File: config.mk
export PLATFORM = asap7
export DESIGN_NAME = debounce_scan_ctrl_flat
export DESIGN_NICKNAME = d
export VERILOG_FILES = /design/src/rtl/debounce_pkg.sv /design/src/rtl/debounce_scan_ctrl_if.sv /design/src/rtl/debounce_tick_gen.sv /design/src/rtl/debounce_scan_ctrl.sv /design/src/flat_wrapper.sv
export SDC_FILE = /design/constraint.sdc
export NUM_CORES = 1
export LEC_CHECK = 0
export BUFFER_PORTS_ARGS = -buffer_cell BUFx2_ASAP7_75t_R
export CORE_MARGIN = 2
export CORE_UTILIZATION = 55
export CORNER = BC
export DETAILED_ROUTE_END_ITERATION = 8
export PLACE_DENSITY = 0.78
export SETUP_SLACK_MARGIN = 30.0
export SLEW_MARGIN = 20
export SYNTH_ARGS = -nofsm -noshare
export SYNTH_HDL_FRONTEND = slang
export SYNTH_HIERARCHICAL = 1
export SYNTH_MINIMUM_KEEP_SIZE = 0
export SYNTH_SLANG_ARGS = --single-unit
File: constraint.sdc
# times in ps, capacitances in fF
create_clock -name clk -period 230 [get_ports clk]
set_clock_uncertainty 20 [all_clocks]
set_input_delay 46 -clock clk [delete_from_list [all_inputs] [get_ports clk]]
set_output_delay 46 -clock clk [all_outputs]
set_load 2 [all_outputs]
File: src/rtl/debounce_pkg.sv
// debounce_pkg: shared FSM state type, width helpers and default timing constants.
package debounce_pkg;
  typedef enum logic [1:0] {IDLE = 2'd0, SCAN = 2'd1, WAIT_EVT = 2'd2} state_e;
  localparam int TICK_DIV_DEF = 50000;
  localparam int STABLE_CNT_DEF = 5;
  function automatic int ch_w(input int n);
    return (n < 2) ? 1 : $clog2(n);
  endfunction
  function automatic int scnt_w(input int n);
    return $clog2(n);
  endfunction
endpackage

File: src/rtl/debounce_scan_ctrl_if.sv
// debounce_scan_ctrl_if: valid/ready key event stream (channel, new level).
interface debounce_scan_ctrl_if #(parameter int CH_W = 2) ();
  logic            evt_valid_o;
  logic            evt_ready_i;
  logic [CH_W-1:0] evt_ch_o;
  logic            evt_level_o;
  modport master (output evt_valid_o, evt_ch_o, evt_level_o, input evt_ready_i);
  modport slave  (input evt_valid_o, evt_ch_o, evt_level_o, output evt_ready_i);
endinterface

File: src/rtl/debounce_tick_gen.sv
// debounce_tick_gen: sample-tick prescaler, one-cycle pulse every TICK_DIV enabled cycles.
import debounce_pkg::*;
module debounce_tick_gen #(
  parameter int TICK_DIV = TICK_DIV_DEF
) (
  input  logic clk,
  input  logic rst_n,
  input  logic enable_i,
  output logic tick_o
);
  localparam int CW = $clog2(TICK_DIV);
  logic [CW-1:0] r_cnt;
  assign tick_o = r_cnt == CW'(TICK_DIV - 1);
  always_ff @(posedge clk or negedge rst_n)
    if (!rst_n) r_cnt <= '0;
    else r_cnt <= (!enable_i || tick_o) ? '0 : r_cnt + 1'b1;
endmodule

File: src/rtl/debounce_scan_ctrl.sv
// debounce_scan_ctrl: round-robin multi-channel debouncer with event slot; DEBOUNCE_IRQ_EN adds irq_en_i/irq_o.
import debounce_pkg::*;
module debounce_scan_ctrl #(
  parameter int   CH_NUM     = 4,
  parameter int   TICK_DIV   = TICK_DIV_DEF,
  parameter int   STABLE_CNT = STABLE_CNT_DEF,
  parameter logic RST_LEVEL  = 1'b1
) (
  input  logic              clk,
  input  logic              rst_n,
  input  logic              enable_i,
  input  logic [CH_NUM-1:0] key_i,
  output logic [CH_NUM-1:0] level_o,
  output logic              ovr_o,
  input  logic              ovr_clr_i,
`ifdef DEBOUNCE_IRQ_EN
  input  logic              irq_en_i,
  output logic              irq_o,
`endif
  debounce_scan_ctrl_if.master evt
);
  localparam int CH_W   = ch_w(CH_NUM);
  localparam int SCNT_W = scnt_w(STABLE_CNT);
  logic [CH_NUM-1:0] r_sync1, r_sync2, r_level;
  logic [SCNT_W-1:0] r_scnt [CH_NUM];
  state_e            r_state, w_state_nxt;
  logic [CH_W-1:0]   r_ch, w_ch_nxt, r_evt_ch;
  logic              w_tick, w_s, w_flip, w_full, w_last, w_eval, w_load;
  logic              r_evt_valid, r_evt_level, r_ovr;
  debounce_tick_gen #(.TICK_DIV(TICK_DIV)) u_tick (
    .clk(clk), .rst_n(rst_n), .enable_i(enable_i), .tick_o(w_tick)
  );
  always_ff @(posedge clk or negedge rst_n)
    if (!rst_n) {r_sync2, r_sync1} <= {2 * CH_NUM{RST_LEVEL}};
    else {r_sync2, r_sync1} <= {r_sync1, key_i};
  assign w_s    = r_sync2[r_ch];
  assign w_full = r_evt_valid & ~evt.evt_ready_i;
  assign w_last = r_ch == CH_W'(CH_NUM - 1);
  assign w_flip = (w_s != r_level[r_ch]) && (r_scnt[r_ch] == SCNT_W'(STABLE_CNT - 1));
  always_ff @(posedge clk or negedge rst_n)
    if (!rst_n) begin
      r_state <= IDLE;
      r_ch    <= '0;
    end else begin
      r_state <= w_state_nxt;
      r_ch    <= w_ch_nxt;
    end
  always_comb begin
    w_state_nxt = r_state;
    w_ch_nxt    = r_ch;
    case (r_state)
      IDLE:     if (w_tick) begin
                  w_state_nxt = SCAN;
                  w_ch_nxt    = '0;
                end
      SCAN:     if (w_flip && w_full) w_state_nxt = WAIT_EVT;
                else if (w_last) w_state_nxt = IDLE;
                else w_ch_nxt = r_ch + 1'b1;
      WAIT_EVT: if (!w_full) w_state_nxt = SCAN;
      default:  w_state_nxt = IDLE;
    endcase
  end
  // a stalled flip leaves the channel untouched so it is re-evaluated after WAIT_EVT
  always_comb begin
    w_eval = (r_state == SCAN) && !(w_flip && w_full);
    w_load = w_eval && w_flip;
  end
  always_ff @(posedge clk or negedge rst_n)
    if (!rst_n) begin
      r_level <= {CH_NUM{RST_LEVEL}};
      for (int i = 0; i < CH_NUM; i++) r_scnt[i] <= '0;
    end else if (w_eval) begin
      r_scnt[r_ch] <= (w_s == r_level[r_ch] || w_flip) ? '0 : r_scnt[r_ch] + 1'b1;
      if (w_flip) r_level[r_ch] <= w_s;
    end
  always_ff @(posedge clk or negedge rst_n)
    if (!rst_n) begin
      r_evt_valid <= 1'b0;
      r_evt_ch    <= '0;
      r_evt_level <= 1'b0;
      r_ovr       <= 1'b0;
    end else begin
      r_evt_valid <= w_load | w_full;
      if (w_load) begin
        r_evt_ch    <= r_ch;
        r_evt_level <= w_s;
      end
      r_ovr <= (w_tick && r_state != IDLE) | (r_ovr & ~ovr_clr_i);
    end
`ifdef DEBOUNCE_IRQ_EN
  always_ff @(posedge clk or negedge rst_n)
    if (!rst_n) irq_o <= 1'b0;
    else irq_o <= irq_en_i & (r_evt_valid | r_ovr);
`endif
  assign level_o         = r_level;
  assign ovr_o           = r_ovr;
  assign evt.evt_valid_o = r_evt_valid;
  assign evt.evt_ch_o    = r_evt_ch;
  assign evt.evt_level_o = r_evt_level;
endmodule

File: src/flat_wrapper.sv
// flat-port wrapper written by rule: the top's interface ports become plain ports
module debounce_scan_ctrl_flat import debounce_pkg::*;
#(
  parameter int   CH_NUM     = 4,
  parameter int   TICK_DIV   = TICK_DIV_DEF,
  parameter int   STABLE_CNT = STABLE_CNT_DEF,
  parameter logic RST_LEVEL  = 1'b1
)
  (clk, rst_n, enable_i, key_i, level_o, ovr_o, ovr_clr_i, evt_evt_valid_o, evt_evt_ch_o, evt_evt_level_o, evt_evt_ready_i);
  debounce_scan_ctrl_if #(.CH_W(2)) evt_i ();
  input  logic clk;
  input  logic rst_n;
  input  logic enable_i;
  input  logic [CH_NUM-1:0] key_i;
  output logic [CH_NUM-1:0] level_o;
  output logic ovr_o;
  input  logic ovr_clr_i;
  output wire logic [$bits(evt_i.evt_valid_o)-1:0] evt_evt_valid_o;
  output wire logic [$bits(evt_i.evt_ch_o)-1:0] evt_evt_ch_o;
  output wire logic [$bits(evt_i.evt_level_o)-1:0] evt_evt_level_o;
  input wire logic [$bits(evt_i.evt_ready_i)-1:0] evt_evt_ready_i;
  assign evt_evt_valid_o = evt_i.evt_valid_o;
  assign evt_evt_ch_o = evt_i.evt_ch_o;
  assign evt_evt_level_o = evt_i.evt_level_o;
  assign evt_i.evt_ready_i = evt_evt_ready_i;
  debounce_scan_ctrl #(.CH_NUM(CH_NUM), .TICK_DIV(TICK_DIV), .STABLE_CNT(STABLE_CNT), .RST_LEVEL(RST_LEVEL)) u_core (.clk(clk), .rst_n(rst_n), .enable_i(enable_i), .key_i(key_i), .level_o(level_o), .ovr_o(ovr_o), .ovr_clr_i(ovr_clr_i), .evt(evt_i));
endmodule
==> impl_metrics.json, run 1 <==
{
  "first_pass_iters": 4,
  "failed_checks": "setup timing",
  "async_reset_ff_share_pct": 100,
  "seq_power_share_pct": 42.9,
  "final_nets": 389,
  "areaGrowthSynthToFinish_pct": 28.3,
  "slew_violations": 0,
  "p_switching_uw": 202,
  "cts.sinks": 49,
  "end_kind": "register",
  "drive_gt1_share_pct": 42.8,
  "grt_pass1_wl_um": 1150,
  "drv_cap": 0,
  "status": "complete, but fails checks",
  "setup_slack_ps": -30.5,
  "critPathArrivalTime_ps": 271,
  "viasPerCell": 6.43,
  "max-vdd-ir-drop_mv": 3.58,
  "antenna_cells": 0,
  "dr_total_vias": 2837,
  "drt_iter0_markers": 94,
  "power.internal_uw": 363,
  "port_buffers": 17,
  "rows": 30,
  "postLayoutCoreUtil_pct": 73.2,
  "path_max_fanout": 12,
  "syn_area_sq_um": 38.0,
  "dieArea_sq_um": 151,
  "r2r_start": "u_core/r_ch[1]",
  "whs_ps": 1.98,
  "cts.htree.levels": 2,
  "ioPinCount": 18,
  "dp.cells": 391,
  "clkTransAtPathRegs_ps": 35,
  "die_w_um": 12.3,
  "synth_cells": 252,
  "cts_made_buffers": 5,
  "grt_usage_pct": 5.68,
  "finalHoldViolations": 0,
  "cp-start-kind": "register",
  "dpl.hpwl_um": 465,
  "combPwrFrac_pct": 30.7,
  "setup_violations": 23,
  "required_ps": 240,
  "cts_tree": "done",
  "grt_max_degree": 29,
  "final_cells": 441,
  "cts_root_buffer": "BUFx2",
  "yosysWarnings": 34,
  "rsz0062_at_grt": "yes",
  "initial_core_util_pct": 57.1,
  "power_frac_clock_pct": 26.5,
  "die_h_um": 12.3,
  "finalCritPeriodShare_pct": 113,
  "routed_wl_um": 719,
  "grt_pass1_vias": 2476,
  "synth.avg_cell_area_sq_um": 0.151,
  "synth_top_flop_cell": "DFFASRHQNx1",
  "max_freq_mhz": 3840,
  "drc": 0,
  "wl_per_cell_um": 1.63,
  "cts.path.max_buffers": 2,
  "crit_type": "reg -> reg",
  "fin_crit_ps": 260,
  "switching_share_pct": 35.7,
  "slew-limit-headroom_pct": 62.3,
  "p_leak_nw": 28.0,
  "worst_pin_slew_ps": 121,
  "setup.worst_path.start": "u_core/r_ch[1]",
  "synth.distinct_cells": 33,
  "detail-route-antenna-nets": 0,
  "core_sq_um": 66.5,
  "cellPowerDensity_mw_per_mm2": 11600,
  "grt_overflow": 0,
  "worst_hold_path_type": "in -> async",
  "ys_seq_area_share_pct": 48.9,
  "clock_latency_ps": 43,
  "gp_congestion": 0.561,
  "final_cell_mix": "49 x DFFASRHQNx1, 49 x TIEHIx1, 48 x BUFx3",
  "ys_seq_elements": 49
}
-- state kept, by name, summed over array words and instances (netlist names) --
| register | count |
|---|---|
| u_core/u_tick/r_cnt | 16 |
| u_core/r_scnt | 12 |
| u_core/level_o | 4 |
| u_core/r_sync1 | 4 |
| u_core/r_sync2 | 4 |
| u_core/evt.evt_ch_o | 2 |
| u_core/r_ch | 2 |
| u_core/r_state | 2 |
| u_core/evt.evt_level_o | 1 |
| u_core/evt.evt_valid_o | 1 |
| u_core/ovr_o | 1 |
-- synth_stat cells, types with 4 or more instances --
library cell   n  area (sq um)
AND2x2         7         0.612
AND3x1        11         0.962
AND4x1         4         0.408
AO21x1        10         0.875
AO21x2         4         0.408
BUFx2          4         0.292
BUFx6f         4         0.583
DFFASRHQNx1   49          18.6
INVx1         28          1.22
NAND2x1       28          2.45
NOR2x1         4         0.350
OA211x2       14          1.63
OA21x2        20          2.04
OAI21x1       12          1.40
OR2x2          5         0.437
OR3x1         13          1.14
OR4x1          7         0.714
-- layer usage --
layer	GRT usage (%)	wire length, um	vias up
M7	0	0	-
M6	0	0	0
M5	1.22	17	0
M4	1.67	79	20
M3	11.0	353	221
M2	13.8	268	1531
M1	-	-	1065
-- cell type report --
| class | instances | area, sq um |
|---|---|---|
| Sequential cell | 49 | 18.6 |
| Clock inverter | 2 | 0.175 |
| Tap cell | 60 | 1.75 |
| Fill cell | 335 | 17.8 |
| Tie cell | 49 | 2.14 |
| Timing Repair Buffer | 83 | 7.12 |
| Clock buffer | 6 | 0.437 |
| Multi-Input combinational cell | 162 | 17.1 |
| Inverter | 30 | 1.37 |
-- worst paths after layout --
path / end / slack (ps) / depth (start not counted)
max reg2reg: u_core/level_o[2] / -30 / 9
max in group asynchronous: u_core/r_sync1[2] / 126 / 2
max: u_core/level_o[2] / -30 / 9
min: u_core/ovr_o / 2 / 2
min in group clk: u_core/r_sync1[0] / 3 / 3
min reg2reg: u_core/r_sync2[0] / 12 / 1
-- logic make-up (layout without fill, tap and decap cells) --
| group | after synthesis | in the layout | synth area share, % |
|---|---|---|---|
| XOR/XNOR | 5 | 5 | 2.11 |
| flip-flops | 49 | 49 | 48.9 |
| AO/OA/AOI/OAI | 65 | 66 | 18.6 |
| AND/OR/NAND/NOR | 90 | 91 | 23.1 |
| other | 2 | 49 | 0.230 |
| buffers and inverters | 41 | 121 | 6.99 |
-- power by group through the flow --
stage	clock, mW	sequential, mW	combinational [mW]
global placement	0	0.249	0.157
floorplan	0	0.249	0.121
global route	0.157	0.243	0.182
finish	0.150	0.242	0.173
detailed placement	0	0.250	0.158
CTS	0.150	0.242	0.171
-- worst max-delay path: stages, from the launching register on --
cell	delay (ps)
DFFASRHQNx1	50
BUFx6f	19
NAND2x1	7
OA211x2	31
OR4x1	31
AND5x2	23
BUFx3	18
NAND2x2	14
OR4x1	17
OA21x2	16
-- timing repair --
action,4_1_cts,5_1_grt
setup endpoints to repair,32,35
gates cloned,2,0
pin swaps,7,13
resized for setup,3,7
setup buffers,15,10
endpoints found under the hold margin,17,2
hold buffers,13,2
-- through the flow --
| step | setup slack [ps] | cell area (sq um) | setup TNS (ps) | power (mW) |
|---|---|---|---|---|
| after floorplan | -26.0 | 40.1 | -433 | 0.370 |
| after detailed placement | -25.9 | 44.1 | -428 | 0.407 |
| final | -30.5 | 48.7 | -553 | 0.565 |
| after global placement | -23.0 | 44.1 | -393 | 0.406 |
| after global routing | -35.3 | 48.7 | -650 | 0.582 |
| after CTS | -28.3 | 47.5 | -500 | 0.562 |
Power figures use the tool's default switching activity.
==> run 2, diff against run 1 <==
--- a/config.mk
+++ b/config.mk
@@ -11,6 +11,7 @@
 export CORNER = BC
 export DETAILED_ROUTE_END_ITERATION = 8
 export PLACE_DENSITY = 0.78
+export RECOVER_POWER = 100
 export SETUP_SLACK_MARGIN = 30.0
 export SLEW_MARGIN = 20
 export SYNTH_ARGS = -nofsm -noshare
==> run 2 against run 1 <==
The flow still finishes with violations (setup timing). Clock power barely moved. Critical path depth unchanged. Core utilization down 0.48 points. Design area down 0.66%. Via count up 0.35%. Total power shrank 0.36%. First-iteration DRC count down 16%. Fmax about the same. Worst hold slack got worse by 1.1 ps. Largest power group unchanged.
==> impl_metrics.json, run 2 (synthesis results as in run 1) <==
{
  "path_common_cell": "OR4x1",
  "ioPinCount": 18,
  "grt_pass1_vias": 2476,
  "first_pass_iters": 4,
  "slew_violations": 0,
  "max-vdd-ir-drop_mv": 3.58,
  "drt-m2-wl_um": 266,
  "m4_length_um": 80,
  "cellPowerDensity_mw_per_mm2": 11600,
  "dp.cells": 391,
  "cts.sinks": 49,
  "critical_path.slowest_cell": "DFFASRHQNx1",
  "fin_crit_ps": 261,
  "largest_register_ffs": 16,
  "finalHoldViolations": 0,
  "cts_root_buffer": "BUFx2",
  "cp_num_buf_inv": 2,
  "clkTransAtPathRegs_ps": 35,
  "rsz0062_at_grt": "yes",
  "cts.path.max_buffers": 2,
  "power_frac_clock_pct": 26.6,
  "cts_tree": "done",
  "end_kind": "register",
  "path_max_fanout": 12,
  "die_h_um": 12.3,
  "dr_total_vias": 2847,
  "routed_wl_um": 722,
  "combPwrFrac_pct": 30.4,
  "gp_congestion": 0.561,
  "finalCritPeriodShare_pct": 113,
  "whs_ps": 0.878,
  "p_switching_uw": 202,
  "max_freq_mhz": 3840,
  "required_ps": 240,
  "drc": 0,
  "worst_pin_slew_ps": 119,
  "pre_cts_ws_ps": -25.9,
  "drive_gt1_share_pct": 42.8,
  "rows": 30,
  "drv_cap": 0,
  "wl_m3_um": 357,
  "wl_per_cell_um": 1.64,
  "finish.instance_area_sq_um": 48.4,
  "drt_iter0_markers": 79,
  "setup.worst_path.start": "u_core/r_ch[1]",
  "p_leak_nw": 27.4,
  "core_sq_um": 66.5,
  "setup_violations": 23,
  "clock_latency_ps": 43,
  "initial_core_util_pct": 57.1,
  "critPathArrivalTime_ps": 271,
  "switching_share_pct": 35.9,
  "status": "complete, but fails checks",
  "top_register": "u_core/u_tick/r_cnt",
  "grt_pass1_wl_um": 1150,
  "setup_tns_ps": -554,
  "antenna_cells": 0,
  "worst_hold_path_type": "in -> async",
  "detail-route-antenna-nets": 0,
  "r2r_start": "u_core/r_ch[1]",
  "crit_family": "simple AND/OR/NAND/NOR gates",
  "cts.htree.levels": 2,
  "final_cells": 441,
  "cts_made_buffers": 5,
  "crit_chain": "BUFx6f > NAND2x1 > OA211x2 > OR4x1 > AND5x2 > BUFx3 > NAND2x2 > OR4x1 > OA21x2",
  "final_cell_mix": "49 x DFFASRHQNx1, 49 x TIEHIx1, 46 x BUFx2",
  "failed_checks": "setup timing",
  "areaGrowthSynthToFinish_pct": 27.4,
  "slowest_delay_ps": 50,
  "die_w_um": 12.3,
  "dieArea_sq_um": 151,
  "dpl_cell_area_sq_um": 44.1,
  "slew-limit-headroom_pct": 62.9,
  "finalPower_uw": 563,
  "port_buffers": 17,
  "postLayoutCoreUtil_pct": 72.8,
  "seq_power_share_pct": 43.0,
  "grt_usage_pct": 5.68,
  "reg_top3": "u_core/u_tick/r_cnt x16, u_core/r_scnt x12",
  "grt_overflow": 0,
  "crit_type": "reg -> reg",
  "grt_max_degree": 29,
  "dpl.hpwl_um": 465,
  "power.internal_uw": 361,
  "final_nets": 389,
  "setup_slack_ps": -30.6,
  "cp-start-kind": "register",
  "viasPerCell": 6.46
}
-- run 2: cell count changes in the layout (fill, tap and decap cells not counted) --
cell    before  now
BUFx2       36   46
BUFx3       48   41
BUFx6f       5    2
-- run 2: area by class of cell --
cell class | count | area (sq um)
flip-flops and latches | 49 | 18.6
inverters | 30 | 1.37
well taps | 60 | 1.75
multi-input cells | 162 | 17.1
repair buffers | 83 | 6.79
clock inverters | 2 | 0.175
fillers | 343 | 18.1
clock buffers | 6 | 0.437
tie cells | 49 | 2.14
-- run 2: power by group through the flow --
| stage | clock network [mW] | registers (mW) | logic (mW) |
|---|---|---|---|
| floorplan | 0 | 0.249 | 0.121 |
| global placement | 0 | 0.249 | 0.157 |
| detailed placement | 0 | 0.250 | 0.158 |
| CTS | 0.150 | 0.242 | 0.171 |
| global route | 0.157 | 0.243 | 0.180 |
| finish | 0.150 | 0.242 | 0.171 |
-- run 2: metal layers --
layer | global-route usage (%) | part of all wire (%) | up-vias
M7 | 0 | 0 | -
M4 | 1.67 | 11 | 20
M5 | 1.22 | 2.4 | 0
M1 | - | - | 1065
M2 | 13.8 | 37 | 1540
M3 | 11.0 | 49 | 222
M6 | 0 | 0 | 0
-- run 2: what timing repair did --
| action | in CTS | in global routing |
|---|---|---|
| setup endpoints to repair | 32 | 35 |
| gates resized for setup | 3 | 7 |
| setup buffers | 15 | 10 |
| hold buffers | 13 | 2 |
| pin swaps | 7 | 13 |
| gates cloned | 2 | 0 |
| hold endpoints to repair | 17 | 2 |
-- run 2: path summary, 6_finish.rpt --
| check | end | slack [ps] | depth (start not counted) |
|---|---|---|---|
| max in group asynchronous | u_core/u_tick/r_cnt[10] | 112 | 3 |
| min | u_core/ovr_o | 0.9 | 2 |
| max | u_core/level_o[2] | -31 | 9 |
| max reg2reg | u_core/level_o[2] | -31 | 9 |
| min in group clk | u_core/r_sync1[0] | 3 | 3 |
| min reg2reg | u_core/r_sync2[0] | 12 | 1 |
==> run 3, diff against run 2 <==
--- a/config.mk
+++ b/config.mk
@@ -9,7 +9,9 @@
 export CORE_MARGIN = 2
 export CORE_UTILIZATION = 55
 export CORNER = BC
+export CTS_CLUSTER_DIAMETER = 8
 export DETAILED_ROUTE_END_ITERATION = 8
+export GPL_TIMING_DRIVEN = 0
 export PLACE_DENSITY = 0.78
 export RECOVER_POWER = 100
 export SETUP_SLACK_MARGIN = 30.0
==> run 3 against run 2 <==
The run still ends with setup timing unresolved. Via count is 6.0% lower. Clock power rose by 5%. Die area did not move. Non-clock buffer count is 16 lower.
==> impl_metrics.json, run 3 (synthesis results as in run 1) <==
{
  "ioPinCount": 18,
  "finalCritPeriodShare_pct": 118,
  "drc": 0,
  "crit_type": "reg -> reg",
  "worst_pin_slew_ps": 184,
  "first_pass_iters": 3,
  "setup_slack_ps": -41.2,
  "dpl.hpwl_um": 438,
  "reg_top3": "u_core/u_tick/r_cnt x16, u_core/r_scnt x12",
  "grt_overflow": 0,
  "p_leak_nw": 26.2,
  "die_w_um": 12.3,
  "drv_cap": 0,
  "r2r_start": "u_core/r_ch[1]",
  "largest_register_ffs": 16,
  "drive_gt1_share_pct": 39.9,
  "fin_crit_ps": 271,
  "timing.reg2reg.worst_path_depth": 9,
  "routed_wl_um": 669,
  "final_nets": 371,
  "initial_core_util_pct": 57.1,
  "final_cell_mix": "49 x DFFASRHQNx1, 49 x TIEHIx1, 44 x BUFx2",
  "setup_tns_ps": -828,
  "cellPowerDensity_mw_per_mm2": 11900,
  "clock_latency_ps": 42,
  "dr_total_vias": 2675,
  "max-vdd-ir-drop_mv": 3.14,
  "gp_congestion": 0.571,
  "setup.worst_path.start": "u_core/r_ch[1]",
  "cts_tree": "done",
  "failed_checks": "setup timing",
  "top_register": "u_core/u_tick/r_cnt",
  "switching_share_pct": 34.1,
  "areaGrowthSynthToFinish_pct": 25.1,
  "wl_per_cell_um": 1.58,
  "required_ps": 238,
  "grt_usage_pct": 5.51,
  "endpoint": "u_core/r_scnt[3]",
  "rsz0062_at_grt": "yes",
  "grt_pass1_vias": 2380,
  "r2r-end": "u_core/r_scnt[3]",
  "hp-start": "key_i[2]",
  "cts.path.max_buffers": 2,
  "clkTransAtPathRegs_ps": 32,
  "finalPower_uw": 565,
  "seq_power_share_pct": 42.9,
  "antenna_cells": 0,
  "cts.htree.levels": 2,
  "combPwrFrac_pct": 29.3,
  "power_frac_clock_pct": 27.9,
  "worst_hold_path_type": "in -> reg",
  "path_max_fanout": 8,
  "postLayoutCoreUtil_pct": 71.4,
  "die_h_um": 12.3,
  "rows": 30,
  "end_kind": "register",
  "slew-limit-headroom_pct": 42.4,
  "status": "complete, but fails checks",
  "dieArea_sq_um": 151,
  "viasPerCell": 6.32,
  "grt_max_degree": 50,
  "r2r_slack_ps": -41,
  "p_switching_uw": 192,
  "cts.sinks": 49,
  "cts_made_buffers": 5,
  "cts_root_buffer": "BUFx2",
  "whs_ps": 4.85,
  "cp-start-kind": "register",
  "slew_violations": 0,
  "grt_pass1_wl_um": 1110,
  "drt_iter0_markers": 51,
  "setup_violations": 24,
  "power.internal_uw": 373,
  "core_sq_um": 66.5,
  "critPathArrivalTime_ps": 280,
  "detail-route-antenna-nets": 0,
  "finalHoldViolations": 0,
  "max_freq_mhz": 3690,
  "port_buffers": 17
}
## run 3: cell count changes in the layout (fill, tap and decap cells not counted), moves of 3 or more
cell and delta:
NAND2x1 -3, BUFx3 -21, NAND2x2 +3, BUFx6f +5
## run 3: how the worst min path moves through the flow
| stage | to | depth (start not counted) | slack, ps |
|---|---|---|---|
| 2_1_floorplan | u_core/level_o[0] | 0 | 0.2 |
| 3_3_place_gp | u_core/r_sync2[1] | 1 | 11 |
| 3_5_place_dp | u_core/r_sync2[3] | 1 | 11 |
| 4_1_cts | u_core/r_sync1[3] | 3 | 3 |
| 5_1_grt | u_core/r_sync1[2] | 3 | 1 |
| 6_report | u_core/r_sync1[2] | 3 | 5 |
## run 3: timing repair
| action | 4_1_cts | 5_1_grt |
|---|---|---|
| gates resized for setup | 10 | 6 |
| hold endpoints to repair | 10 | 0 |
| pin swaps | 10 | 10 |
| hold buffers | 12 | 0 |
| setup buffers | 17 | 6 |
| setup endpoints to repair | 32 | 36 |
| cloned | 3 | 1 |
## run 3: metrics by stage
| step | instance area, sq um | setup slack (ps) | instances |
|---|---|---|---|
| 6_report | 47.5 | -41.2 | 423 |
| 5_1_grt | 47.5 | -45.4 | 423 |
| 4_1_cts | 46.8 | -37.6 | 416 |
| 3_5_place_dp | 43.1 | -42.9 | 376 |
| 3_3_place_gp | 43.1 | -42.1 | 376 |
| 2_1_floorplan | 40.1 | -26.0 | 299 |
## run 3: area by class of cell
cell class,count,area [sq um]
plain buffers,11,1.33
clock buffers,7,0.612
clock inverters,1,0.0729
fillers,370,19.0
inverters,30,1.34
multi-input cells,160,17.1
flip-flops and latches,49,18.6
well taps,60,1.75
tie cells,49,2.14
repair buffers,56,4.59
## run 3: critical path: stages (launching register included)
cell	delay, ps
DFFASRHQNx1	54
BUFx6f	21
BUFx12f	14
OA211x2	24
OR4x1	31
AND5x2	20
BUFx6f	16
AO21x2	25
NAND2x1	11
OA21x2	17
## run 3: power by group through the flow
stage,Combinational (mW),Sequential (mW),Clock [mW]
floorplan,0.121,0.249,0
global placement,0.141,0.251,0
detailed placement,0.143,0.251,0
CTS,0.160,0.243,0.160
global route,0.173,0.243,0.168
finish,0.165,0.242,0.157
## run 3: metal layers
layer / global-route usage [%] / wire length [um] / vias up
M4: 1.56 / 62 / 14
M2: 13.1 / 268 / 1490
M6: 0 / 0 / 0
M7: 0 / 0 / -
M1: - / - / 1023
M5: 1.36 / 14 / 0
M3: 10.8 / 324 / 148
